--- config.mk ---
export PLATFORM = asap7
export DESIGN_NAME = instr_fetch_unit_flat
export DESIGN_NICKNAME = d
export VERILOG_FILES = /design/src/rtl/instr_fetch_unit_pkg.sv /design/src/rtl/instr_fetch_unit_if.sv /design/src/rtl/instr_fetch_unit_prog_mem.sv /design/src/rtl/instr_fetch_unit.sv /design/src/flat_wrapper.sv
export SDC_FILE = /design/constraint.sdc
export NUM_CORES = 1
export LEC_CHECK = 0
export BUFFER_PORTS_ARGS = -buffer_cell BUFx4_ASAP7_75t_R
export CORE_MARGIN = 0.75
export CORE_UTILIZATION = 68
export CORNER = TC
export DETAILED_ROUTE_END_ITERATION = 8
export HOLD_SLACK_MARGIN = 12.0
export PLACE_DENSITY = 0.87
export SYNTH_ARGS = -nofsm -noshare
export SYNTH_HDL_FRONTEND = slang
export SYNTH_SLANG_ARGS = --single-unit
--- constraint.sdc ---
# times in ps, capacitances in fF
create_clock -name clk -period 1320 [get_ports clk]
set_input_delay 198 -clock clk [delete_from_list [all_inputs] [get_ports clk]]
set_output_delay 198 -clock clk [all_outputs]
set_load 2 [all_outputs]
--- src/rtl/instr_fetch_unit_pkg.sv ---
// Shared constants and state encoding for the instruction fetch unit.
// The T0/T3 phase constants are also used by the program counter.
package instr_fetch_unit_pkg;

  localparam int ADDR_W  = 5;
  localparam int DEPTH   = 1 << ADDR_W;
  localparam int INSTR_W = 8;
  localparam int CNT_W   = ADDR_W + 1;

  localparam logic [3:0]         HLT_OPC   = 4'hF;
  localparam logic [INSTR_W-1:0] NOP       = 8'h00;
  localparam logic [1:0]         T0        = 2'b00;
  localparam logic [1:0]         T3        = 2'b11;
  localparam logic [ADDR_W-1:0]  LAST_ADDR = ADDR_W'(DEPTH - 1);

  typedef enum logic [1:0] {
    IDLE = 2'd0,
    LOAD = 2'd1,
    RUN  = 2'd2,
    HALT = 2'd3
  } state_t;

endpackage

--- src/rtl/instr_fetch_unit_if.sv ---
// Program-load byte stream: the loader is the master, the fetch unit the slave.
interface instr_fetch_unit_if;
  import instr_fetch_unit_pkg::*;

  logic               prog_en;
  logic               prog_valid;
  logic [INSTR_W-1:0] prog_data;
  logic               prog_ready;
  logic               prog_done;

  modport master (output prog_en, prog_valid, prog_data, input prog_ready, prog_done);
  modport slave  (input prog_en, prog_valid, prog_data, output prog_ready, prog_done);

endinterface

--- src/rtl/instr_fetch_unit_prog_mem.sv ---
// 32 x 8 program store: async clear to NOP, one sync write port, one comb read port.
module prog_mem
  import instr_fetch_unit_pkg::*;
(
  input  logic               clk,
  input  logic               reset,
  input  logic               we,
  input  logic [ADDR_W-1:0]  waddr,
  input  logic [INSTR_W-1:0] wdata,
  input  logic [ADDR_W-1:0]  raddr,
  output logic [INSTR_W-1:0] rdata
);

  logic [INSTR_W-1:0] mem [DEPTH];

  always_ff @(posedge clk or posedge reset) begin
    if (reset) begin
      for (int i = 0; i < DEPTH; i++) mem[i] <= NOP;
    end else if (we) begin
      mem[waddr] <= wdata;
    end
  end

  assign rdata = mem[raddr];

endmodule

--- src/rtl/instr_fetch_unit.sv ---
// Program store plus instruction register: loads the program, fetches at T0,
// and parks in HALT on an HLT opcode or after executing the word at address 31.
module instr_fetch_unit
  import instr_fetch_unit_pkg::*;
(
  input  logic                     clk,
  input  logic                     reset,
  input  logic [1:0]               timing_signal,
  input  logic [ADDR_W-1:0]        pc_in,
  input  logic                     run_en,
  instr_fetch_unit_if.slave        prog,
  output logic [3:0]               ir_opcode,
  output logic [3:0]               ir_operand,
  output logic                     ir_valid,
  output logic                     halted
);

  state_t             state, next_state;
  logic [INSTR_W-1:0] ir, next_ir;
  logic               next_ir_valid, next_halted;
  logic               done, next_done;
  logic               last_flag, next_last;
  logic [CNT_W-1:0]   wr_cnt, next_cnt;
  logic               ready, accept, load_full;
  logic [INSTR_W-1:0] fetch_word;

  prog_mem u_prog_mem (
    .clk   (clk),
    .reset (reset),
    .we    (accept),
    .waddr (wr_cnt[ADDR_W-1:0]),
    .wdata (prog.prog_data),
    .raddr (pc_in),
    .rdata (fetch_word)
  );

  assign load_full       = (wr_cnt == CNT_W'(DEPTH));
  assign ready           = (state == LOAD) && !load_full;
  assign accept          = prog.prog_valid && ready;
  assign prog.prog_ready = ready;
  assign prog.prog_done  = done;
  assign ir_opcode       = ir[INSTR_W-1 -: 4];
  assign ir_operand      = ir[3:0];

  always_ff @(posedge clk or posedge reset) begin
    if (reset) begin
      state     <= IDLE;
      ir        <= NOP;
      ir_valid  <= 1'b0;
      halted    <= 1'b0;
      done      <= 1'b0;
      last_flag <= 1'b0;
      wr_cnt    <= '0;
    end else begin
      state     <= next_state;
      ir        <= next_ir;
      ir_valid  <= next_ir_valid;
      halted    <= next_halted;
      done      <= next_done;
      last_flag <= next_last;
      wr_cnt    <= next_cnt;
    end
  end

  always_comb begin
    next_state    = state;
    next_ir       = ir;
    next_ir_valid = ir_valid;
    next_halted   = halted;
    next_done     = 1'b0;
    next_last     = last_flag;
    next_cnt      = wr_cnt;
    case (state)
      IDLE: begin
        if (prog.prog_en) begin
          next_state = LOAD;
          next_cnt   = '0;
        end else if (run_en) begin
          next_state = RUN;
        end
      end
      LOAD: begin
        if (accept) next_cnt = wr_cnt + CNT_W'(1);
        // A byte accepted on the same edge prog_en falls is still written above.
        if (!prog.prog_en || load_full) begin
          next_state = IDLE;
          next_done  = 1'b1;
        end
      end
      RUN: begin
        if (timing_signal == T0) begin
          next_ir = fetch_word;
          if (fetch_word[INSTR_W-1 -: 4] == HLT_OPC) begin
            next_state    = HALT;
            next_ir_valid = 1'b0;
            next_halted   = 1'b1;
          end else begin
            next_ir_valid = 1'b1;
            if (pc_in == LAST_ADDR) next_last = 1'b1;
          end
        end else if (timing_signal == T3 && last_flag) begin
          // The last word has finished its T1..T3 execution window.
          next_state    = HALT;
          next_ir_valid = 1'b0;
          next_halted   = 1'b1;
        end
      end
      HALT: begin
        if (prog.prog_en) begin
          next_state  = LOAD;
          next_halted = 1'b0;
          next_last   = 1'b0;
          next_cnt    = '0;
        end
      end
      default: next_state = IDLE;
    endcase
  end

endmodule

--- src/flat_wrapper.sv ---
// flat-port wrapper written by rule: the top's interface ports become plain ports
module instr_fetch_unit_flat import instr_fetch_unit_pkg::*;
  (clk, reset, timing_signal, pc_in, run_en, ir_opcode, ir_operand, ir_valid, halted, prog_prog_en, prog_prog_valid, prog_prog_data, prog_prog_ready, prog_prog_done);
  instr_fetch_unit_if prog_i ();
  input  logic clk;
  input  logic reset;
  input  logic [1:0] timing_signal;
  input  logic [ADDR_W-1:0] pc_in;
  input  logic run_en;
  output logic [3:0] ir_opcode;
  output logic [3:0] ir_operand;
  output logic ir_valid;
  output logic halted;
  input wire logic [$bits(prog_i.prog_en)-1:0] prog_prog_en;
  input wire logic [$bits(prog_i.prog_valid)-1:0] prog_prog_valid;
  input wire logic [$bits(prog_i.prog_data)-1:0] prog_prog_data;
  output wire logic [$bits(prog_i.prog_ready)-1:0] prog_prog_ready;
  output wire logic [$bits(prog_i.prog_done)-1:0] prog_prog_done;
  assign prog_i.prog_en = prog_prog_en;
  assign prog_i.prog_valid = prog_prog_valid;
  assign prog_i.prog_data = prog_prog_data;
  assign prog_prog_ready = prog_i.prog_ready;
  assign prog_prog_done = prog_i.prog_done;
  instr_fetch_unit u_core (.clk(clk), .reset(reset), .timing_signal(timing_signal), .pc_in(pc_in), .run_en(run_en), .prog(prog_i), .ir_opcode(ir_opcode), .ir_operand(ir_operand), .ir_valid(ir_valid), .halted(halted));
endmodule
==> reports/metrics.yaml, run 1 <==
timing:
  tns_ps: 0
  slew_violations: 81
  holdWs_ps: 69.66
  hold_viol: 0
  setup_viol: 0
  period_share_pct: 45.58
  fin_ws_ps: 718.3
  max_slew.worst_pin.slew_ps: 355.3
  skew_ps: 6.193
  slew_headroom_pct: -11.05
  max_freq_mhz: 1662
  period_needed_ps: 601.7
  rsz0062_at_grt: "no"
floorplan:
  die_w_um: 19.37
  fp.dieArea_um2: 375.0
  num_io_pins: 32
  start_util_pct: 69.41
  die_h_um: 19.37
  core-area_um2: 312.7
  num_rows: 65
routing:
  routedWlPerCell_um: 2.433
  detail-route-antenna-nets: 0
  drc: 0
  routed_wl_um: 4570
  firstDrtPassIters: 6
  drt-initial-drc-count: 596
  vias_per_cell: 7.960
  vias: 14950
clocking:
  h-tree-depth: 2
  cts_setup_buffers: 0
  cts_made_buffers: 34
  cts-resized-gates: 0
  path_clk_slew_ps: 16
  clk_latency_ps: 95
  clock-sinks: 276
  holdBufCountCts: 0
  cts_tree: "done"
  clk_path_buf_depth: 3
  clockRootBuffer: "BUFx4"
global_route:
  grt_max_degree: 124
  grt_overflow: 0
  grt_pass1_wl_um: 7029
  track_usage_pct: 14.93
  first_global_vias: 12920
worst_setup_path:
  start_kind: "primary input"
  worst_setup_path_end_kind: "flip-flop"
  ff2ff_setup_slack_ps: 851
  arrival_ps: 687
  path_class: "primary input to flip-flop"
  worstRegToRegCells: 7
  rr_startpoint: "u_core.wr_cnt[1]"
  cp_max_fo: 120
  required_ps: 1405
  r2r_end: "u_core.u_prog_mem.mem[138]"
  cp-endpoint: "u_core.last_flag"
  worstSetupStartpoint: "pc_in[0]"
worst_hold_path:
  hp-class: "flip-flop to flip-flop"
placement:
  pre_cts_ws_ps: 682.7
  hpwl_um: 2784
  dp.cells: 1820
  dpl_cell_area_um2: 225.0
  routabilityCongestion: 0.6130
  numPortBuffers: 31
cells_and_area:
  multi_input_area_um2: 95.24
  fill_cells: 1530
  regArea_um2: 104.6
  diodes: 0
  nNetsFinal: 1746
  fin_area_um2: 233.5
  drive_gt1_share_pct: 31.41
  stdcell_count: 1878
  syn2layout_area_growth_pct: 7.563
  final_util_pct: 74.66
logic_synthesis:
  avgSynthCellArea_um2: 0.1436
  ys_ff_latch: 276
  synth_cell_types: 35
  synthFlopType: "DFFASRHQNx1"
  synthCells: 1512
  synthTopCellsByArea: "DFFASRHQNx1 (48%), OA21x2 (13%), NAND2x1 (13%), OA211x2 (5.7%), AO21x1 (3.9%)"
  yosysMostFrequentCell: "NAND2x1"
  ys_async_sr_fraction_pct: 100.0
  ys_seq_area_share_pct: 48.20
  yosys.area.top_type: "DFFASRHQNx1"
  synth.cell_area_um2: 217.1
  synth_common_cells: "NAND2x1 (318), OA21x2 (282), DFFASRHQNx1 (276)"
  synth_top_area_share_pct: 48.20
  ys_warn_count: 1
status:
  violations: "max-slew violations"
  outcome: "finished, violations left"
power:
  power.total_mw: 0.6718
  peakVddDrop_mv: 1.004
  leakage_nw: 179.0
  p_per_area_nw_per_um2: 2877
run:
  max_cap_violations: 0
## kinds of logic after synthesis
logic type                count (synthesis)  share of synthesized area, %
AOI/OAI and AO/OA                       520                         24.98
and+or+nand+nor                         454                         18.67
DFF                                     276                         48.20
buffers and inverters                   258                         7.906
xor gates and xnor gates                  3                        0.2217
other                                     1                       0.02015
## flip-flops by register name (all words and copies together), names as in the netlist
name / flops
u_core.prog.prog_done: 1
u_core.wr_cnt: 6
u_core.ir: 8
u_core.u_prog_mem.mem: 256
u_core.last_flag: 1
u_core.halted: 1
u_core.state: 2
u_core.ir_valid: 1
## area by class of cell
class | instances | area share [%]
sequential | 276 | 44.81
multi-input combinational | 977 | 40.79
tie | 276 | 5.170
clock buffer | 58 | 3.622
inverter | 126 | 2.404
tap | 130 | 1.624
timing repair buffer | 35 | 1.580
## placed cells by master (no fill, tap or decap), types with 3 or more instances in the layout
cell type / synthesis / layout
OA211x2: 107 / 107
NAND2x2: 3 / 3
NAND2x1: 318 / 318
AOI22x1: 10 / 10
NOR2x1: 7 / 7
OR3x1: 31 / 31
DFFASRHQNx1: 276 / 276
OR2x2: 11 / 11
AND2x2: 41 / 41
OAI22x1: 4 / 4
TIEHIx1: 1 / 276
OAI21x1: 15 / 15
OA21x2: 282 / 282
INVx1: 125 / 124
BUFx4: 0 / 36
AO21x1: 96 / 96
BUFx8: 0 / 40
AND3x1: 20 / 20
OR4x1: 16 / 16
BUFx2: 85 / 13
## worst min-delay path by stage
stage	startpoint	to	slack [ps]	cells after the start
2_1_floorplan	u_core.u_prog_mem.mem[100]	u_core.u_prog_mem.mem[100]	68	2
4_1_cts	u_core.u_prog_mem.mem[198]	u_core.u_prog_mem.mem[198]	70	2
5_1_grt	u_core.u_prog_mem.mem[214]	u_core.u_prog_mem.mem[214]	72	2
3_5_place_dp	u_core.u_prog_mem.mem[198]	u_core.u_prog_mem.mem[198]	69	2
3_3_place_gp	u_core.u_prog_mem.mem[26]	u_core.u_prog_mem.mem[26]	70	2
6_report	u_core.u_prog_mem.mem[213]	u_core.u_prog_mem.mem[213]	70	2
## worst max-delay path: stages
cell and delay, ps:
BUFx4 50, BUFx10 66, AND2x2 70, AO21x1 29
AOI22x1 18, OA211x2 36, OAI22x1 18, OR4x2 55
AO32x2 37
## layer usage
layer  up-vias  track usage, %  routed length (um)
M1        5194               -                   -
M2        8358           38.83                1476
M3        1325           30.09                2271
M4          71           2.566                 746
M5           0           2.101                  75
M6           0               0                   0
M7           -               0                   0
## report_power, final
part | leakage (nW) | total [mW] | internal [mW] | switching [mW]
clock | 11.0 | 0.204 | 0.118 | 0.0864
sequential | 52.0 | 0.290 | 0.264 | 0.0261
combinational | 116 | 0.177 | 0.0911 | 0.0863
total | 179 | 0.672 | 0.473 | 0.199
No activity file was read; power rests on OpenSTA's default activity.
==> inputs of run 2 (changes only) <==
Settings changed: CORE_UTILIZATION 68 to 63, PLACE_DENSITY 0.87 to 0.81.
Clock period 1320 ps to 555 ps, I/O delays scaled along.
==> reports/metrics.yaml, run 2 (same netlist as run 1, synthesis figures left out) <==
worst_setup_path:
  worst_setup_path_end_kind: "flip-flop"  # unchanged
  cp_slowest_cell: "DFFASRHQNx1"  # was AND2x2
  cpPeakStageDelay_ps: 94  # was 70 ps
  arrival_ps: 532  # was 687 ps
  ff2ff_setup_slack_ps: 96  # was 851 ps
  worstSetupStartpoint: "u_core.wr_cnt[1]"  # was pc_in[0]
  cp_max_fo: 29  # was 120
  start_kind: "flip-flop"  # was primary input
  r2r_end: "u_core.u_prog_mem.mem[205]"  # was u_core.u_prog_mem.mem[138]
  path_class: "flip-flop to flip-flop"  # was primary input to flip-flop
  rr_startpoint: "u_core.wr_cnt[1]"  # unchanged
  cp-endpoint: "u_core.u_prog_mem.mem[205]"  # was u_core.last_flag
  worstRegToRegCells: 7  # unchanged
  crit_chain: "INVx1, OR4x2, AND4x2, AND2x2, NAND2x2, NAND2x1, OA21x2"  # was BUFx4, BUFx10, AND2x2, AO21x1, AOI22x1, OA211x2, OAI22x1, OR4x2, AO32x2
  required_ps: 628  # was 1405 ps
clocking:
  cts-resized-gates: 0  # unchanged
  path_clk_slew_ps: 16  # about the same
  h-tree-depth: 2  # unchanged
  cts_made_buffers: 35  # was 34
  clk_path_buf_depth: 3  # unchanged
  clockRootBuffer: "BUFx4"  # unchanged
  clock-sinks: 276  # unchanged
  clk_latency_ps: 98  # was 95 ps
  cts_tree: "done"  # unchanged
routing:
  firstDrtPassIters: 4  # was 6
  vias: 15150  # was 14,950
  vias_per_cell: 7.996  # was 7.960
  drt-initial-drc-count: 531  # was 596
  routed_wl_um: 4774  # was 4570 um
  detail-route-antenna-nets: 0  # unchanged
  routedWlPerCell_um: 2.519  # was 2.433 um
  drc: 0  # unchanged
timing:
  period_needed_ps: 458.7
  skew_ps: 8.825  # was 6.193 ps
  setup_viol: 0  # unchanged
  holdWs_ps: 25.79  # was 69.66 ps
  fin_ws_ps: 96.29  # was 718.3 ps
  slew_headroom_pct: 40.73  # was -11.05%
  max_slew.worst_pin.slew_ps: 189.7  # was 355.3 ps
  tns_ps: 0  # unchanged
  max_freq_mhz: 2180
  hold_viol: 0  # unchanged
  rsz0062_at_grt: "no"  # unchanged
  period_share_pct: 82.65
  slew_violations: 0  # was 81
cells_and_area:
  drive_gt1_share_pct: 31.84  # was 31.41%
  regArea_um2: 104.6  # unchanged
  final_common_cell: "NAND2x1"  # unchanged
  nNetsFinal: 1759  # was 1,746
  layout_common_cells: "NAND2x1 (318), OA21x2 (282), DFFASRHQNx1 (276), TIEHIx1 (276), INVx1 (124)"  # unchanged
  multi_input_area_um2: 95.24  # unchanged
  fill_cells: 1734  # was 1,530
  regMostFlops: "u_core.u_prog_mem.mem"  # unchanged
  syn2layout_area_growth_pct: 8.308  # was 7.563%
  final_util_pct: 69.13  # was 74.66%
  largest_register_ffs: 256  # unchanged
  fin_area_um2: 235.1  # was 233.5 um^2
  stdcell_count: 1895  # was 1,878
  diodes: 0  # unchanged
  reg.largest.list: "u_core.u_prog_mem.mem x256, u_core.ir x8, u_core.wr_cnt x6"  # unchanged
worst_hold_path:
  hp-class: "primary input to async pin"  # was flip-flop to flip-flop
power:
  p_per_area_nw_per_um2: 6829  # was 2877 nW/um^2
  leakage_nw: 181.2  # was 179.0 nW
  power.total_mw: 1.605  # was 0.6718 mW
  peakVddDrop_mv: 2.778  # was 1.004 mV
placement:
  numPortBuffers: 31  # unchanged
  routabilityCongestion: 0.5874  # was 0.6130
  pre_cts_ws_ps: 114.0  # was 682.7 ps
  dpl_cell_area_um2: 226.1  # was 225.0 um^2
  hpwl_um: 3015  # was 2784 um
  dp.cells: 1835  # was 1,820
global_route:
  grt_util_m2_pct: 36.07  # was 38.83%
  m4_usage_pct: 3.241  # was 2.566%
  grt_max_degree: 141  # was 124
  grt_pass1_wl_um: 7331  # was 7029 um
  track_usage_pct: 14.27  # was 14.93%
  first_global_vias: 13050  # was 12,920
  m3_usage_pct: 28.34  # was 30.09%
  grt_overflow: 0  # unchanged
  grt_busiest_layer: "M2"  # unchanged
run:
  max_cap_violations: 0  # unchanged
floorplan:
  die_h_um: 20.06  # was 19.37 um
  start_util_pct: 63.83  # was 69.41%
  die_w_um: 20.06  # was 19.37 um
  num_io_pins: 32  # unchanged
  fp.dieArea_um2: 402.5  # was 375.0 um^2
  num_rows: 68  # was 65
  core-area_um2: 340.1  # was 312.7 um^2
status:
  outcome: "completed"  # was finished, violations left
[run 2: repair_timing]
action / 4_1_cts / 5_1_grt
endpoints found under the hold margin: 1 / 31
hold buffers: 1 / 1
setup buffers: 0 / 0
[run 2: cell type report]
type,instances,area share (%)
well taps,136,1.687
tie cells,276,5.135
clock inverters,1,0.03101
multi-input cells,977,40.51
inverters,126,2.412
clock buffers,56,3.547
flip-flops and latches,276,44.50
repair buffers,47,2.177
[run 2: power by group]
group	switching (mW)	total (mW)	internal, mW
Sequential	0.0641	0.691	0.627
Clock	0.208	0.487	0.279
Combinational	0.209	0.427	0.218
[run 2: worst max-delay path: cells and delay by family (launching register included)]
kind	cells	cell delay, ps
and+or+nand+nor	5	243
DFF	1	94
buffers and inverters	1	56
AOI/OAI and AO/OA	1	24
[run 2: worst min-delay path by stage]
stage,slack [ps],endpoint,start,depth (start not counted)
2_1_floorplan,68,u_core.u_prog_mem.mem[100],u_core.u_prog_mem.mem[100],2
3_3_place_gp,69,u_core.u_prog_mem.mem[100],u_core.u_prog_mem.mem[100],2
3_5_place_dp,69,u_core.u_prog_mem.mem[103],u_core.u_prog_mem.mem[103],2
4_1_cts,23,u_core.u_prog_mem.mem[69],reset,2
5_1_grt,22,u_core.u_prog_mem.mem[81],reset,3
6_report,26,u_core.u_prog_mem.mem[77],reset,3
[run 2: layer usage]
metal,vias up,routed length [um]
M1,5218,-
M2,8451,1600
M3,1355,2339
M4,125,711
M5,4,119
M6,0,2
M7,-,0
==> inputs of run 3 (changes only) <==
Settings changed: CORE_UTILIZATION 63 to 57, PLACE_DENSITY 0.81 to 0.78.
Clock period 555 ps to 370 ps, I/O delays scaled along.
==> reports/metrics.yaml, run 3 (same netlist as run 1, synthesis figures left out) <==
global_route:
  grt_overflow: 0  # unchanged
  grt_max_degree: 74  # was 141
  grt_pass1_wl_um: 7371  # was 7331 um
  track_usage_pct: 13.30  # was 14.27%
  first_global_vias: 13200  # was 13,050
cells_and_area:
  drive_gt1_share_pct: 33.83  # was 31.84%
  nNetsFinal: 1815  # was 1,759
  final_common_cell: "NAND2x1"  # unchanged
  largest_register_ffs: 256  # unchanged
  layout_common_cells: "NAND2x1 (318), OA21x2 (282), DFFASRHQNx1 (276), TIEHIx1 (276), INVx1 (124)"  # unchanged
  regMostFlops: "u_core.u_prog_mem.mem"  # unchanged
  final_util_pct: 63.37  # was 69.13%
  syn2layout_area_growth_pct: 10.63  # was 8.308%
  reg.largest.list: "u_core.u_prog_mem.mem x256, u_core.ir x8, u_core.wr_cnt x6"  # unchanged
  diodes: 0  # unchanged
routing:
  vias_per_cell: 7.720  # was 7.996
  vias: 15100  # was 15,150
  firstDrtPassIters: 4  # unchanged
  detail-route-antenna-nets: 0  # unchanged
  routed_wl_um: 4788  # was 4774 um
  drc: 0  # unchanged
  wl_m3_um: 2310  # was 2339 um
  routedWlPerCell_um: 2.448  # was 2.519 um
  wl_m2_um: 1684  # was 1600 um
  drt-initial-drc-count: 513  # was 531
  dr_wl_m4_um: 721  # was 711 um
clocking:
  clock-sinks: 276  # unchanged
  clockRootBuffer: "BUFx4"  # unchanged
  path_clk_slew_ps: 15  # was 16 ps
  cts_made_buffers: 35  # unchanged
  cts_tree: "done"  # unchanged
  clk_path_buf_depth: 3  # unchanged
  h-tree-depth: 2  # unchanged
  clk_latency_ps: 99  # was 98 ps
worst_setup_path:
  crit_chain: "NAND3x2, OR4x2, AND2x2, BUFx4"  # was INVx1, OR4x2, AND4x2, AND2x2, NAND2x2, NAND2x1, OA21x2
  cpPeakStageDelay_ps: 72  # was 94 ps
  required_ps: 315  # was 628 ps
  cp_max_fo: 4  # was 29
  start_kind: "flip-flop"  # unchanged
  arrival_ps: 298  # was 532 ps
  path_class: "flip-flop to output pin"  # was flip-flop to flip-flop
  cp_slowest_cell: "DFFASRHQNx1"  # unchanged
  worst_setup_path_end_kind: "output pin"  # was flip-flop
floorplan:
  num_io_pins: 32  # unchanged
  num_rows: 72  # was 68
  core-area_um2: 379.0  # was 340.1 um^2
  die_h_um: 21.01  # was 20.06 um
  fp.dieArea_um2: 441.6  # was 402.5 um^2
  die_w_um: 21.01  # was 20.06 um
  start_util_pct: 57.28  # was 63.83%
power:
  power.total_mw: 2.412  # was 1.605 mW
  p_int_mw: 1.692  # was 1.124 mW
  leakage_nw: 190.0  # was 181.2 nW
  p_clk_share_pct: 29.4  # was 30.3%
  p_seq_share_pct: 42.4  # was 43.0%
  combPwrFrac_pct: 28.2  # was 26.6%
  p_sw_share_pct: 29.84  # was 29.95%
  peakVddDrop_mv: 4.086  # was 2.778 mV
  switchingPower_mw: 0.7198  # was 0.4808 mW
  p_per_area_nw_per_um2: 10050  # was 6829 nW/um^2
timing:
  period_share_pct: 95.49
  slew_violations: 0  # unchanged
  hold_viol: 0  # unchanged
  rsz0062_at_grt: "no"  # unchanged
  period_needed_ps: 353.3
  max_slew.worst_pin.slew_ps: 197.1  # was 189.7 ps
  fin_ws_ps: 16.70  # was 96.29 ps
  setup_viol: 0  # unchanged
  skew_ps: 7.815  # was 8.825 ps
  slew_headroom_pct: 38.41  # was 40.73%
  max_freq_mhz: 2830
  tns_ps: 0  # unchanged
run:
  max_cap_violations: 0  # unchanged
placement:
  pre_cts_ws_ps: 12.51  # was 114.0 ps
  routabilityCongestion: 0.5865  # was 0.5874
  numPortBuffers: 31  # unchanged
  hpwl_um: 3073  # was 3015 um
worst_hold_path:
  hp-class: "primary input to flip-flop"  # was primary input to async pin
status:
  outcome: "completed"  # unchanged
-- run 3: cell count changes in the layout (fill, tap and decap cells not counted), sizes merged --
cell  delta
BUF     +54
INV      -1
-- run 3: area by class of cell --
| type | count | area (um^2) |
|---|---|---|
| inverter | 126 | 5.672 |
| multi-input combinational | 977 | 95.29 |
| tap | 144 | 4.199 |
| timing repair buffer | 103 | 10.29 |
| tie | 276 | 12.07 |
| clock buffer | 54 | 7.990 |
| fill | 1980 | 138.8 |
| sequential | 276 | 104.6 |
-- run 3: worst paths after layout --
kind / from / cells after the start / slack (ps) / endpoint
max in group asynchronous: reset / 6 / 205 / u_core.u_prog_mem.mem[205]
min in group asynchronous: reset / 5 / 30 / u_core.u_prog_mem.mem[33]
setup reg to reg: u_core.wr_cnt[2] / 7 / 18 / u_core.u_prog_mem.mem[187]
hold / removal: prog_prog_data[2] / 2 / 20 / u_core.u_prog_mem.mem[82]
hold reg to reg: u_core.u_prog_mem.mem[66] / 2 / 70 / u_core.u_prog_mem.mem[66]
setup / recovery: u_core.wr_cnt[2] / 4 / 17 / prog_prog_ready
-- run 3: worst max-delay path: cells and delay by family (launching register included) --
| kind | cells | cell delay [ps] |
|---|---|---|
| AND/OR/NAND/NOR | 3 | 98 |
| flip-flops | 1 | 72 |
| buffers and inverters | 1 | 28 |
-- run 3: metrics by stage --
stage,cell area [um^2],std cells,hold WS (ps)
CTS,239.6,1950,12.31
detailed placement,231.1,1889,69.82
finish,240.1,1956,20.35
global placement,231.1,1889,70.19
floorplan,229.1,1787,66.17
global route,240.1,1956,12.98
-- run 3: routing by layer --
metal | GRT usage (%) | up-vias | share of wire, %
M1 | - | 5328 | -
M6 | 0 | 0 | 0
M4 | 3.413 | 69 | 15
M7 | 0 | - | 0
M5 | 1.843 | 2 | 1.5
M3 | 25.93 | 1208 | 48
M2 | 34.55 | 8494 | 35
-- run 3: power by group through the flow --
stage	sequential [mW]	clock (mW)	combinational, mW
2_1_floorplan	1.03	0	0.561
3_3_place_gp	1.04	0	0.659
3_5_place_dp	1.04	0	0.666
4_1_cts	1.02	0.709	0.671
5_1_grt	1.03	0.743	0.709
6_report	1.02	0.709	0.680
-- run 3: repair_timing --
item,4_1_cts,5_1_grt
endpoints found under the hold margin,72,13
gates resized for setup,0,1
setup endpoints to repair,0,10
setup buffers,0,2
hold buffers,7,4
